## src/rtl/stack_sequencer.sv

```systemverilog
// stack_sequencer: owns the stack pointer and sequences PUSH/POP/CALL/RET
// against the data memory (SP address, write enable, S20/S50 mux selects).
// Optional macro STACK_GUARD_EN: depth tracking with sticky overflow/underflow.
module stack_sequencer #(
    parameter logic [7:0]  STACK_BASE  = 8'hFF,
    parameter int unsigned STACK_DEPTH = 16
) (
    input  logic       clk,
    input  logic       rst_n,
    input  logic       op_valid,
    input  logic [1:0] op,
    input  logic [7:0] target_in,
    input  logic [7:0] mem_rdata,
    input  logic       clr_err,
    output logic [7:0] sp_out,
    output logic       mem_wr,
    output logic       s20,
    output logic       s50,
    output logic       busy,
    output logic       done,
    output logic       rn_load,
    output logic       pc_load,
    output logic [7:0] data_out,
    output logic       overflow,
    output logic       underflow
);

    localparam int unsigned DW = 8;

    localparam logic [1:0] OP_PUSH = 2'b00;
    localparam logic [1:0] OP_POP  = 2'b01;
    localparam logic [1:0] OP_CALL = 2'b10;
    localparam logic [1:0] OP_RET  = 2'b11;

    typedef enum logic [2:0] {
        S_IDLE  = 3'd0,
        S_WRITE = 3'd1,
        S_INC   = 3'd2,
        S_READ  = 3'd3,
        S_DONE  = 3'd4
    } state_t;

    state_t        state_q, state_d;
    logic [DW-1:0] sp_q, sp_d;
    logic [DW-1:0] tgt_q, tgt_d;
    logic [DW-1:0] data_out_q, data_out_d;
    logic [1:0]    op_q, op_d;
    logic          err_q, err_d;
    logic          overflow_q, overflow_d;
    logic          underflow_q, underflow_d;
    logic          mem_wr_q, mem_wr_d;
    logic          s20_q, s20_d;
    logic          s50_q, s50_d;
    logic          busy_q, busy_d;
    logic          done_q, done_d;
    logic          rn_load_q, rn_load_d;
    logic          pc_load_q, pc_load_d;

`ifdef STACK_GUARD_EN
    logic [DW-1:0] depth_q, depth_d;
    logic          full, empty;

    // Stack occupancy limits
    assign full  = (depth_q == DW'(STACK_DEPTH));
    assign empty = (depth_q == '0);
`else
    logic unused_cfg;
    assign unused_cfg = clr_err | (STACK_DEPTH > 32'd255);
`endif

    // Next-state, SP arithmetic and registered output decode
    always_comb begin
        state_d     = state_q;
        sp_d        = sp_q;
        tgt_d       = tgt_q;
        data_out_d  = data_out_q;
        op_d        = op_q;
        err_d       = err_q;
        overflow_d  = overflow_q;
        underflow_d = underflow_q;
        mem_wr_d    = 1'b0;
        s20_d       = 1'b0;
        s50_d       = 1'b0;
        busy_d      = 1'b0;
        done_d      = 1'b0;
        rn_load_d   = 1'b0;
        pc_load_d   = 1'b0;
`ifdef STACK_GUARD_EN
        depth_d     = depth_q;
        if (clr_err) begin
            overflow_d  = 1'b0;
            underflow_d = 1'b0;
        end
`else
        overflow_d  = 1'b0;
        underflow_d = 1'b0;
`endif

        unique case (state_q)
            S_IDLE: begin
                if (op_valid) begin
                    op_d  = op;
                    tgt_d = target_in;
                    err_d = 1'b0;
                    if (!op[0]) begin
`ifdef STACK_GUARD_EN
                        if (full) begin
                            state_d    = S_DONE;
                            err_d      = 1'b1;
                            overflow_d = 1'b1;
                        end else
`endif
                        state_d = S_WRITE;
                    end else begin
`ifdef STACK_GUARD_EN
                        if (empty) begin
                            state_d     = S_DONE;
                            err_d       = 1'b1;
                            underflow_d = 1'b1;
                        end else
`endif
                        state_d = S_INC;
                    end
                end
            end
            S_WRITE: begin
                sp_d    = sp_q - DW'(1);
`ifdef STACK_GUARD_EN
                depth_d = depth_q + DW'(1);
`endif
                state_d = S_DONE;
            end
            S_INC: begin
                sp_d    = sp_q + DW'(1);
`ifdef STACK_GUARD_EN
                depth_d = depth_q - DW'(1);
`endif
                state_d = S_READ;
            end
            S_READ: begin
                data_out_d = mem_rdata;
                state_d    = S_DONE;
            end
            S_DONE: begin
                state_d = S_IDLE;
            end
            default: begin
                state_d = S_IDLE;
            end
        endcase

        // Outputs are registered, so decode them from the state being entered
        mem_wr_d  = (state_d == S_WRITE);
        s20_d     = (state_d == S_WRITE) || (state_d == S_READ);
        s50_d     = (state_d == S_WRITE) && (op_d == OP_PUSH);
        busy_d    = (state_d != S_IDLE);
        done_d    = (state_d == S_DONE);
        rn_load_d = (state_d == S_DONE) && !err_d && (op_d == OP_POP);
        pc_load_d = (state_d == S_DONE) && !err_d &&
                    ((op_d == OP_CALL) || (op_d == OP_RET));
        if ((state_d == S_DONE) && (state_q == S_WRITE) && (op_d == OP_CALL)) begin
            data_out_d = tgt_d;
        end
    end

    // State, SP and output registers
    always_ff @(posedge clk or negedge rst_n) begin
        if (!rst_n) begin
            state_q     <= S_IDLE;
            sp_q        <= STACK_BASE;
            tgt_q       <= '0;
            data_out_q  <= '0;
            op_q        <= '0;
            err_q       <= 1'b0;
            overflow_q  <= 1'b0;
            underflow_q <= 1'b0;
            mem_wr_q    <= 1'b0;
            s20_q       <= 1'b0;
            s50_q       <= 1'b0;
            busy_q      <= 1'b0;
            done_q      <= 1'b0;
            rn_load_q   <= 1'b0;
            pc_load_q   <= 1'b0;
`ifdef STACK_GUARD_EN
            depth_q     <= '0;
`endif
        end else begin
            state_q     <= state_d;
            sp_q        <= sp_d;
            tgt_q       <= tgt_d;
            data_out_q  <= data_out_d;
            op_q        <= op_d;
            err_q       <= err_d;
            overflow_q  <= overflow_d;
            underflow_q <= underflow_d;
            mem_wr_q    <= mem_wr_d;
            s20_q       <= s20_d;
            s50_q       <= s50_d;
            busy_q      <= busy_d;
            done_q      <= done_d;
            rn_load_q   <= rn_load_d;
            pc_load_q   <= pc_load_d;
`ifdef STACK_GUARD_EN
            depth_q     <= depth_d;
`endif
        end
    end

    assign sp_out    = sp_q;
    assign mem_wr    = mem_wr_q;
    assign s20       = s20_q;
    assign s50       = s50_q;
    assign busy      = busy_q;
    assign done      = done_q;
    assign rn_load   = rn_load_q;
    assign pc_load   = pc_load_q;
    assign data_out  = data_out_q;
    assign overflow  = overflow_q;
    assign underflow = underflow_q;

endmodule

```

## config.mk

```make
export PLATFORM = ihp-sg13g2
export DESIGN_NAME = stack_sequencer
export DESIGN_NICKNAME = d
export VERILOG_FILES = /design/src/rtl/stack_sequencer.sv
export SDC_FILE = /design/constraint.sdc
export NUM_CORES = 1
export LEC_CHECK = 0
export ABC_AREA = 1
export BUFFER_PORTS_ARGS = -buffer_cell sg13g2_buf_4
export CORE_UTILIZATION = 53
export CTS_CLUSTER_SIZE = 8
export DETAILED_ROUTE_END_ITERATION = 7
export PLACE_DENSITY = 0.85
export RECOVER_POWER = 100
export SYNTH_ARGS = -nofsm -noshare
export SYNTH_HDL_FRONTEND = slang
export SYNTH_SLANG_ARGS = --single-unit
```

## constraint.sdc

```tcl
create_clock -name clk -period 1.7 [get_ports clk]
set_input_delay 0.34 -clock clk [delete_from_list [all_inputs] [get_ports clk]]
set_output_delay 0.34 -clock clk [all_outputs]
set_load 0.005 [all_outputs]
```

==> summary.md, run 1 <==
| Metric | Value |
|---|---|
| Share of layout cells above drive strength 1 | `0.164` |
| Measured slew at the worst slew-check pin | `0.222 ns` |
| Layout area overhead | `26.0%` |
| CTS clk-pin slew, worst paths | `0.04 ns` |
| Max-fanout violation count | `0` |
| Critical-path cell list | `nor2_2 -> nand2_1 -> nor2_2 -> inv_2 -> nor2_2 -> inv_2 -> o21ai_1 -> inv_2 -> nor2_2 -> inv_2 -> nor2_2 -> inv_2 -> buf_1 -> o21ai_1 -> a21oi_1 -> nor2_1` |
| Vias in the first global route | `1341` |
| Clk sinks | `35` |
| Power Density | `between 800 and 900 nW/um^2` |
| Die Ht | `111 um` |
| Slew margin rel. | `0.911` |
| XOR/XNOR Fraction of Synth Area | `0.0333` |
| Htree depth | `3` |
| Num CTS Buffers | `9` |
| Die area | `12300 um^2` |
| Post-CTS setup buffer count | `0` |
| Average wire per standard cell | `19.5 um` |
| CTS Hold Bufs | `0` |
| Fin. Hold Viols | `0` |
| YS warnings | `1` |
| Syn_area_per_cell | `16.2 um^2` |
| Port Buffer Count | `43` |
| Starting Density | `0.563` |
| Clock root buffer | `buf_4` |
| Worst Skew | `0.00697 ns` |
| Post-CTS resize count | `0` |
| Tcrit/Tclk final | `0.860` |
| Num rows | `19` |
| Worst vdd ir | `a little over 10000 uV` |
| Vias per cell | `roughly 5.1` |
| I/O pin count | `47` |
| Post-route cell area | `3840 um^2` |
| Simple-Gate Fraction of Synth Area | `0.174` |
| Worst Setup SP | `s20` |
| Pleak | `0.122 uW` |
| Area fraction in compound gates after synthesis | `0.136` |
| Worst setup EP type | `register` |
| GRT Util Overall | `0.0612` |
| Hold_sp | `op[1]` |
| Crit-path max cell delay | `0.19 ns` |
| Startpoint Class | `register` |
| Synth unique cells | `24` |
| CP Data Required Time | `around 1.8 ns` |
| Gp weighted congestion | `0.468` |
| Post-Syn Instances | `about 190` |
| Min Tclk post-route | `1.46 ns` |
| Seq/Total Area, Yosys | `0.563` |
| Max Cap Viol | `0` |
| Largest net degree at the start of global routing | `9` |
| ANT cells | `0` |
| R2R Path Start | `s20` |
| Critical path's slowest cell | `dfrbpq_1` |
| Tap Cells | `0` |
| NumNets Final | `275` |
| Combinational family with the most area after synthesis | `simple AND/OR/NAND/NOR gates` |
| Proportion of synthesized area in mux cells | `0` |
| Most frequent cells in the layout | `dfrbpq_1 (35), inv_1 (30), buf_4 (28), nor2_1 (25), dlygate4sd2_1 (23)` |
| Layout fillers | `252` |
| WL final | `4.99 mm` |
| CP arrival | `approximately 1.6 ns` |
| Initial antenna violation count | `0` |
| Cell Area, Placed | `3700 um^2` |
| Initial DRC count | `roughly 70` |
| Endpoints failing setup | `0` |
| Kind of critical path | `register to register` |
| Worst-path maximum fanout | `8` |
| Total gr overflow | `0` |
| Yosys reg bits | `35` |
| First-pass GRT wire length | `~8.1 mm` |
| Commonest non-fill, non-tap cell in the layout | `dfrbpq_1` |
| Top_reg_cell synth | `dfrbpq_1` |
| Fmax | `0.684 GHz` |
| Post-Syn Area | `3050 um^2` |
| RSZ-0062 raised after global routing | `false` |
| Bufs on Longest Clock Path | `2` |
| Slew Viols, Final | `0` |
| Die span in x | `111 um` |
| Clock latency on the worst-skew pair | `0.22 ns` |
| Worst min path class | `input pin to register` |
| Via Count | `1295` |
| # DRC | `0` |
| Area of the core | `approximately 5400 um^2` |
| Status | `complete, no violations` |
| First drt pass iteration count | `4` |
| TritonCTS clock tree | `done` |
| Post-route ant nets | `0` |
| Dpl hpwl | `3.94 mm` |
| Setup TNS | `0 ns` |
[worst paths after layout]
| check | end | cells after the start | slack, ns |
|---|---|---|---|
| worst max register to register | data_out[0] | 16 | 0.24 |
| worst min-delay path | s50 | 2 | 0.25 |
| min in group asynchronous | sp_out[7] | 1 | 0.40 |
| worst min register to register | err_q | 2 | 0.29 |
| worst max-delay path | data_out[0] | 16 | 0.24 |
| max in group asynchronous | data_out[4] | 3 | 0.88 |
[through the flow]
stage	instances	hold WS (ns)	utilization	total power, uW	setup slack, ns
2_1_floorplan	189	0.256	-	2510	0.384
3_3_place_gp	242	0.270	0.683	2930	0.193
3_5_place_dp	242	0.272	0.683	2970	0.166
4_1_cts	256	0.242	0.712	3380	0.259
5_1_grt	256	0.232	0.709	3530	0.0543
6_report	256	0.252	0.709	3280	0.238
[logic make-up (layout without fill, tap and decap cells)]
logic type,Yosys count,after routing
simple gates,64,64
compound gates,44,44
buf+inv,37,104
other cells,1,2
flops,35,35
xor+xnor,7,7
[state kept, by name (all words and copies together) (netlist names), 2 cells and up]
signal,count
op_q,2
sp_out,8
data_out,8
tgt_q,8
[synth_stat cells (4+ instances only)]
library cell	count	area, um^2
nor2_2	5	54.4
o21ai_1	20	181
dfrbpq_1	35	1710
nand2b_1	9	81.6
nor2_1	25	181
xnor2_1	6	87.1
a21oi_1	18	163
nand2_1	12	87.1
inv_2	6	43.5
a22oi_1	4	43.4
nand2_2	4	43.5
inv_1	25	136
[worst max-delay path: cells and delay by family (launching register included)]
kind	cells	cell delay (ns)
compound gates	3	0.24
buf+inv	6	0.37
flops	1	0.19
simple gates	7	0.54
[per-layer routing]
metal	GRT usage	wire length [um]	vias up
Metal3	0.0877	1980	6
Metal4	0	10	0
Metal2	0.168	3000	535
Metal1	-	-	754
Metal5	0	0	-
[layout make-up]
class,instances,area (um^2),area share
sequential,35,1710,0.447
multi-input combinational,115,1040,0.271
timing repair buffer,59,733,0.191
inverter,31,180,0.0468
clock buffer,9,131,0.0340
clock inverter,5,27.2,0.00709
tie,2,14.5,0.00378
[power by group]
group / internal (uW) / switching [uW]
logic: 541 / 606
clock network: 203 / 200
registers: 1620 / 105
total: 2360 / 911
Power figures use the tool's default switching activity.
==> run 2, diff against run 1 <==
--- a/config.mk
+++ b/config.mk
@@ -5,12 +5,11 @@
 export SDC_FILE = /design/constraint.sdc
 export NUM_CORES = 1
 export LEC_CHECK = 0
-export ABC_AREA = 1
 export BUFFER_PORTS_ARGS = -buffer_cell sg13g2_buf_4
-export CORE_UTILIZATION = 53
+export CORE_UTILIZATION = 52
 export CTS_CLUSTER_SIZE = 8
 export DETAILED_ROUTE_END_ITERATION = 7
-export PLACE_DENSITY = 0.85
+export PLACE_DENSITY = 0.84
 export RECOVER_POWER = 100
 export SYNTH_ARGS = -nofsm -noshare
 export SYNTH_HDL_FRONTEND = slang
==> run 2 against run 1 <==
Against the previous run: setup slack improved by 0.051 ns; combinational power fell by 21%; core utilization fell by 1.6 points; power fell by 6.0%; first-iteration DRC count fell by 24%; via count fell by 11%; sequential cell count did not move; synthesized cell count fell by 27%; critical path type unchanged; design area fell by 2.9%; largest cell class unchanged.
==> summary.md, run 2 <==
| Metric | Value |
|---|---|
| Tcrit/Tclk final | `0.830 (-0.0301)` |
| Min Tclk post-route | `1.41 ns (-0.0511 ns)` |
| Top-area cell type share of the netlist area | `0.580 (+0.0176)` |
| NumNets Final | `220 (-20%)` |
| Clock root buffer | `buf_4` |
| Via Count | `1151 (-11%)` |
| YS warnings | `1 (unchanged)` |
| First drt pass iteration count | `4 (unchanged)` |
| Worst-path maximum fanout | `8 (unchanged)` |
| Final Power | `3080 uW (-6.0%)` |
| CP arrival | `1.52 ns (-0.04 ns)` |
| Vias per cell | `5.73 (+13%)` |
| Clock latency on the worst-skew pair | `0.22 ns (about the same)` |
| Yosys reg bits | `35 (unchanged)` |
| Area leader, netlist | `dfrbpq_1` |
| Metal2 WL | `3.03 mm (+1.2%)` |
| Port Buffer Count | `43 (unchanged)` |
| First-pass GRT wire length | `8.56 mm (+5.8%)` |
| Max Cap Viol | `0 (unchanged)` |
| Post-CTS setup buffer count | `0 (unchanged)` |
| Dominant cells by area after synthesis | `dfrbpq_1 (58%), mux2_1 (17%), xnor2_1 (3.9%), inv_1 (2.2%), nor3_1 (1.8%)` |
| Share of layout cells above drive strength 1 | `0.144 (-0.0198)` |
| Cell Area, Placed | `3590 um^2 (-2.8%)` |
| Die span in x | `110 um (-0.40%)` |
| CTS clk-pin slew, worst paths | `0.04 ns (about the same)` |
| Bufs on Longest Clock Path | `2 (unchanged)` |
| WL final | `5.26 mm (+5.4%)` |
| Worst setup EP type | `register` |
| Average wire per standard cell | `26.2 um (+34%)` |
| Worst min path class | `input pin to register` |
| Starting Density | `0.550 (-0.0136)` |
| Worst R2R Path Depth | `5 (-11)` |
| Area of the core | `5380 um^2 (-0.64%)` |
| GRT Util Overall | `0.0657 (+0.00444)` |
| Most frequent cells in the layout | `dfrbpq_1 (35), mux2_1 (28), buf_4 (28), dlygate4sd2_1 (23), inv_1 (17)` |
| I/O pin count | `47 (unchanged)` |
| Measured slew at the worst slew-check pin | `0.383 ns (+0.161 ns)` |
| Dpl hpwl | `4.21 mm (+6.9%)` |
| WL Metal3 | `2.19 mm (+11%)` |
| TritonCTS clock tree | `done` |
| Commonest non-fill, non-tap cell in the layout | `dfrbpq_1` |
| Total gr overflow | `0 (unchanged)` |
| Hold path cells | `2 (unchanged)` |
| Num rows | `19 (unchanged)` |
| Most common cell in the synthesized netlist | `dfrbpq_1` |
| Setup TNS | `0 ns (unchanged)` |
| Status | `complete, no violations` |
| Placed cell count | `187 (-23%)` |
| Endpoints failing setup | `0 (unchanged)` |
| Worst vdd ir | `5550 uV (-45%)` |
| CP Data Required Time | `1.80 ns (about the same)` |
| Max-fanout violation count | `0 (unchanged)` |
| Clk sinks | `35 (unchanged)` |
| Post-route cell area | `3730 um^2 (-2.9%)` |
| Initial antenna violation count | `0 (unchanged)` |
| # DRC | `0 (unchanged)` |
| Kind of critical path | `register to register` |
| Layout area overhead | `26.2%` |
| Die area | `12200 um^2 (-0.80%)` |
| Htree depth | `3 (unchanged)` |
| Top_reg_cell synth | `dfrbpq_1` |
| Num CTS Buffers | `9 (unchanged)` |
| Synth unique cells | `27 (+13%)` |
| Slew margin rel. | `0.847 (-0.0643)` |
| Power Density | `826 nW/um^2 (-3.2%)` |
| Vias in the first global route | `1297 (-3.3%)` |
| Fin cells | `201 (-21%)` |
| Post-CTS resize count | `0 (unchanged)` |
| Tap Cells | `0 (unchanged)` |
| Largest net degree at the start of global routing | `9 (unchanged)` |
| Worst Skew | `0.00299 ns (-0.00398 ns)` |
| Seq/Total Area, Yosys | `0.580 (+0.0176)` |
| Initial DRC count | `52 (-24%)` |
| Fin Hold WS | `0.262 ns (+0.0102 ns)` |
| Metal4 WL | `35 um (+250%)` |
| Die Ht | `110 um (-0.40%)` |
| Slew Viols, Final | `0 (unchanged)` |
| Post-synth top cells | `dfrbpq_1 (35), mux2_1 (28), inv_1 (12)` |
| Syn_area_per_cell | `21.4 um^2 (+32%)` |
| Fin. Hold Viols | `0 (unchanged)` |
| Pleak | `0.125 uW (+2.9%)` |
| Post-route ant nets | `0 (unchanged)` |
| ANT cells | `0 (unchanged)` |
| RSZ-0062 raised after global routing | `false` |
| Post-Syn Instances | `138 (-27%)` |
| CTS Hold Bufs | `0 (unchanged)` |
| Post-Syn Area | `2960 um^2 (-3.0%)` |
| Gp weighted congestion | `0.517 (+10%)` |
| Fmax | `0.709 GHz (+3.6%)` |
| Startpoint Class | `register` |
## run 2: critical path: stages (launching register included)
cell and delay, ns:
dfrbpq_1 0.24, nand2b_2 0.14, nor4_1 0.31, buf_1 0.27, mux2_1 0.21, mux2_1 0.12
## run 2: stage by stage
stage | setup WS, ns | util
after floorplan | 0.582 | -
after CTS | 0.430 | 0.697
after global routing | 0.196 | 0.693
final | 0.289 | 0.693
after global placement | 0.475 | 0.668
after detailed placement | 0.431 | 0.668
## run 2: cell type report
class	instances	area [um^2]
Clock inverter	5	27.2
Tie cell	2	14.5
Sequential cell	35	1710
Inverter	12	65.3
Timing Repair Buffer	55	704
Clock buffer	9	131
Fill cell	250	1650
Multi-Input combinational cell	83	1070
## run 2: cells by family (layout without fill, tap and decap cells)
kind of cell           Yosys count  count (layout)  synth area share
AO/OA/AOI/OAI                   12              12            0.0380
XOR/XNOR                         8               8            0.0393
buffers and inverters           19              81            0.0497
flip-flops                      35              35             0.580
multiplexers                    28              28             0.172
other                            1               2           0.00246
AND/OR/NAND/NOR                 35              35             0.118
## run 2: worst paths after layout
check	start	end	slack (ns)
worst max-delay path	state_q[1]	data_out[1]	0.29
worst min-delay path	op[1]	s50	0.26
worst max register to register	state_q[1]	data_out[1]	0.29
worst min register to register	err_q	pc_load	0.28
max in group asynchronous	rst_n	busy	0.97
min in group asynchronous	rst_n	tgt_q[4]	0.43
## run 2: power breakdown
part / switching, uW / internal [uW]
registers: 153 / 1630
logic: 366 / 543
clock network: 190 / 202
## run 2: per-layer routing
metal   vias to the layer above  track usage  share of wire
Metal5                        -            0              0
Metal3                       10       0.0949           0.42
Metal2                      525        0.179           0.58
Metal4                        0            0         0.0067
Metal1                      616            -              -
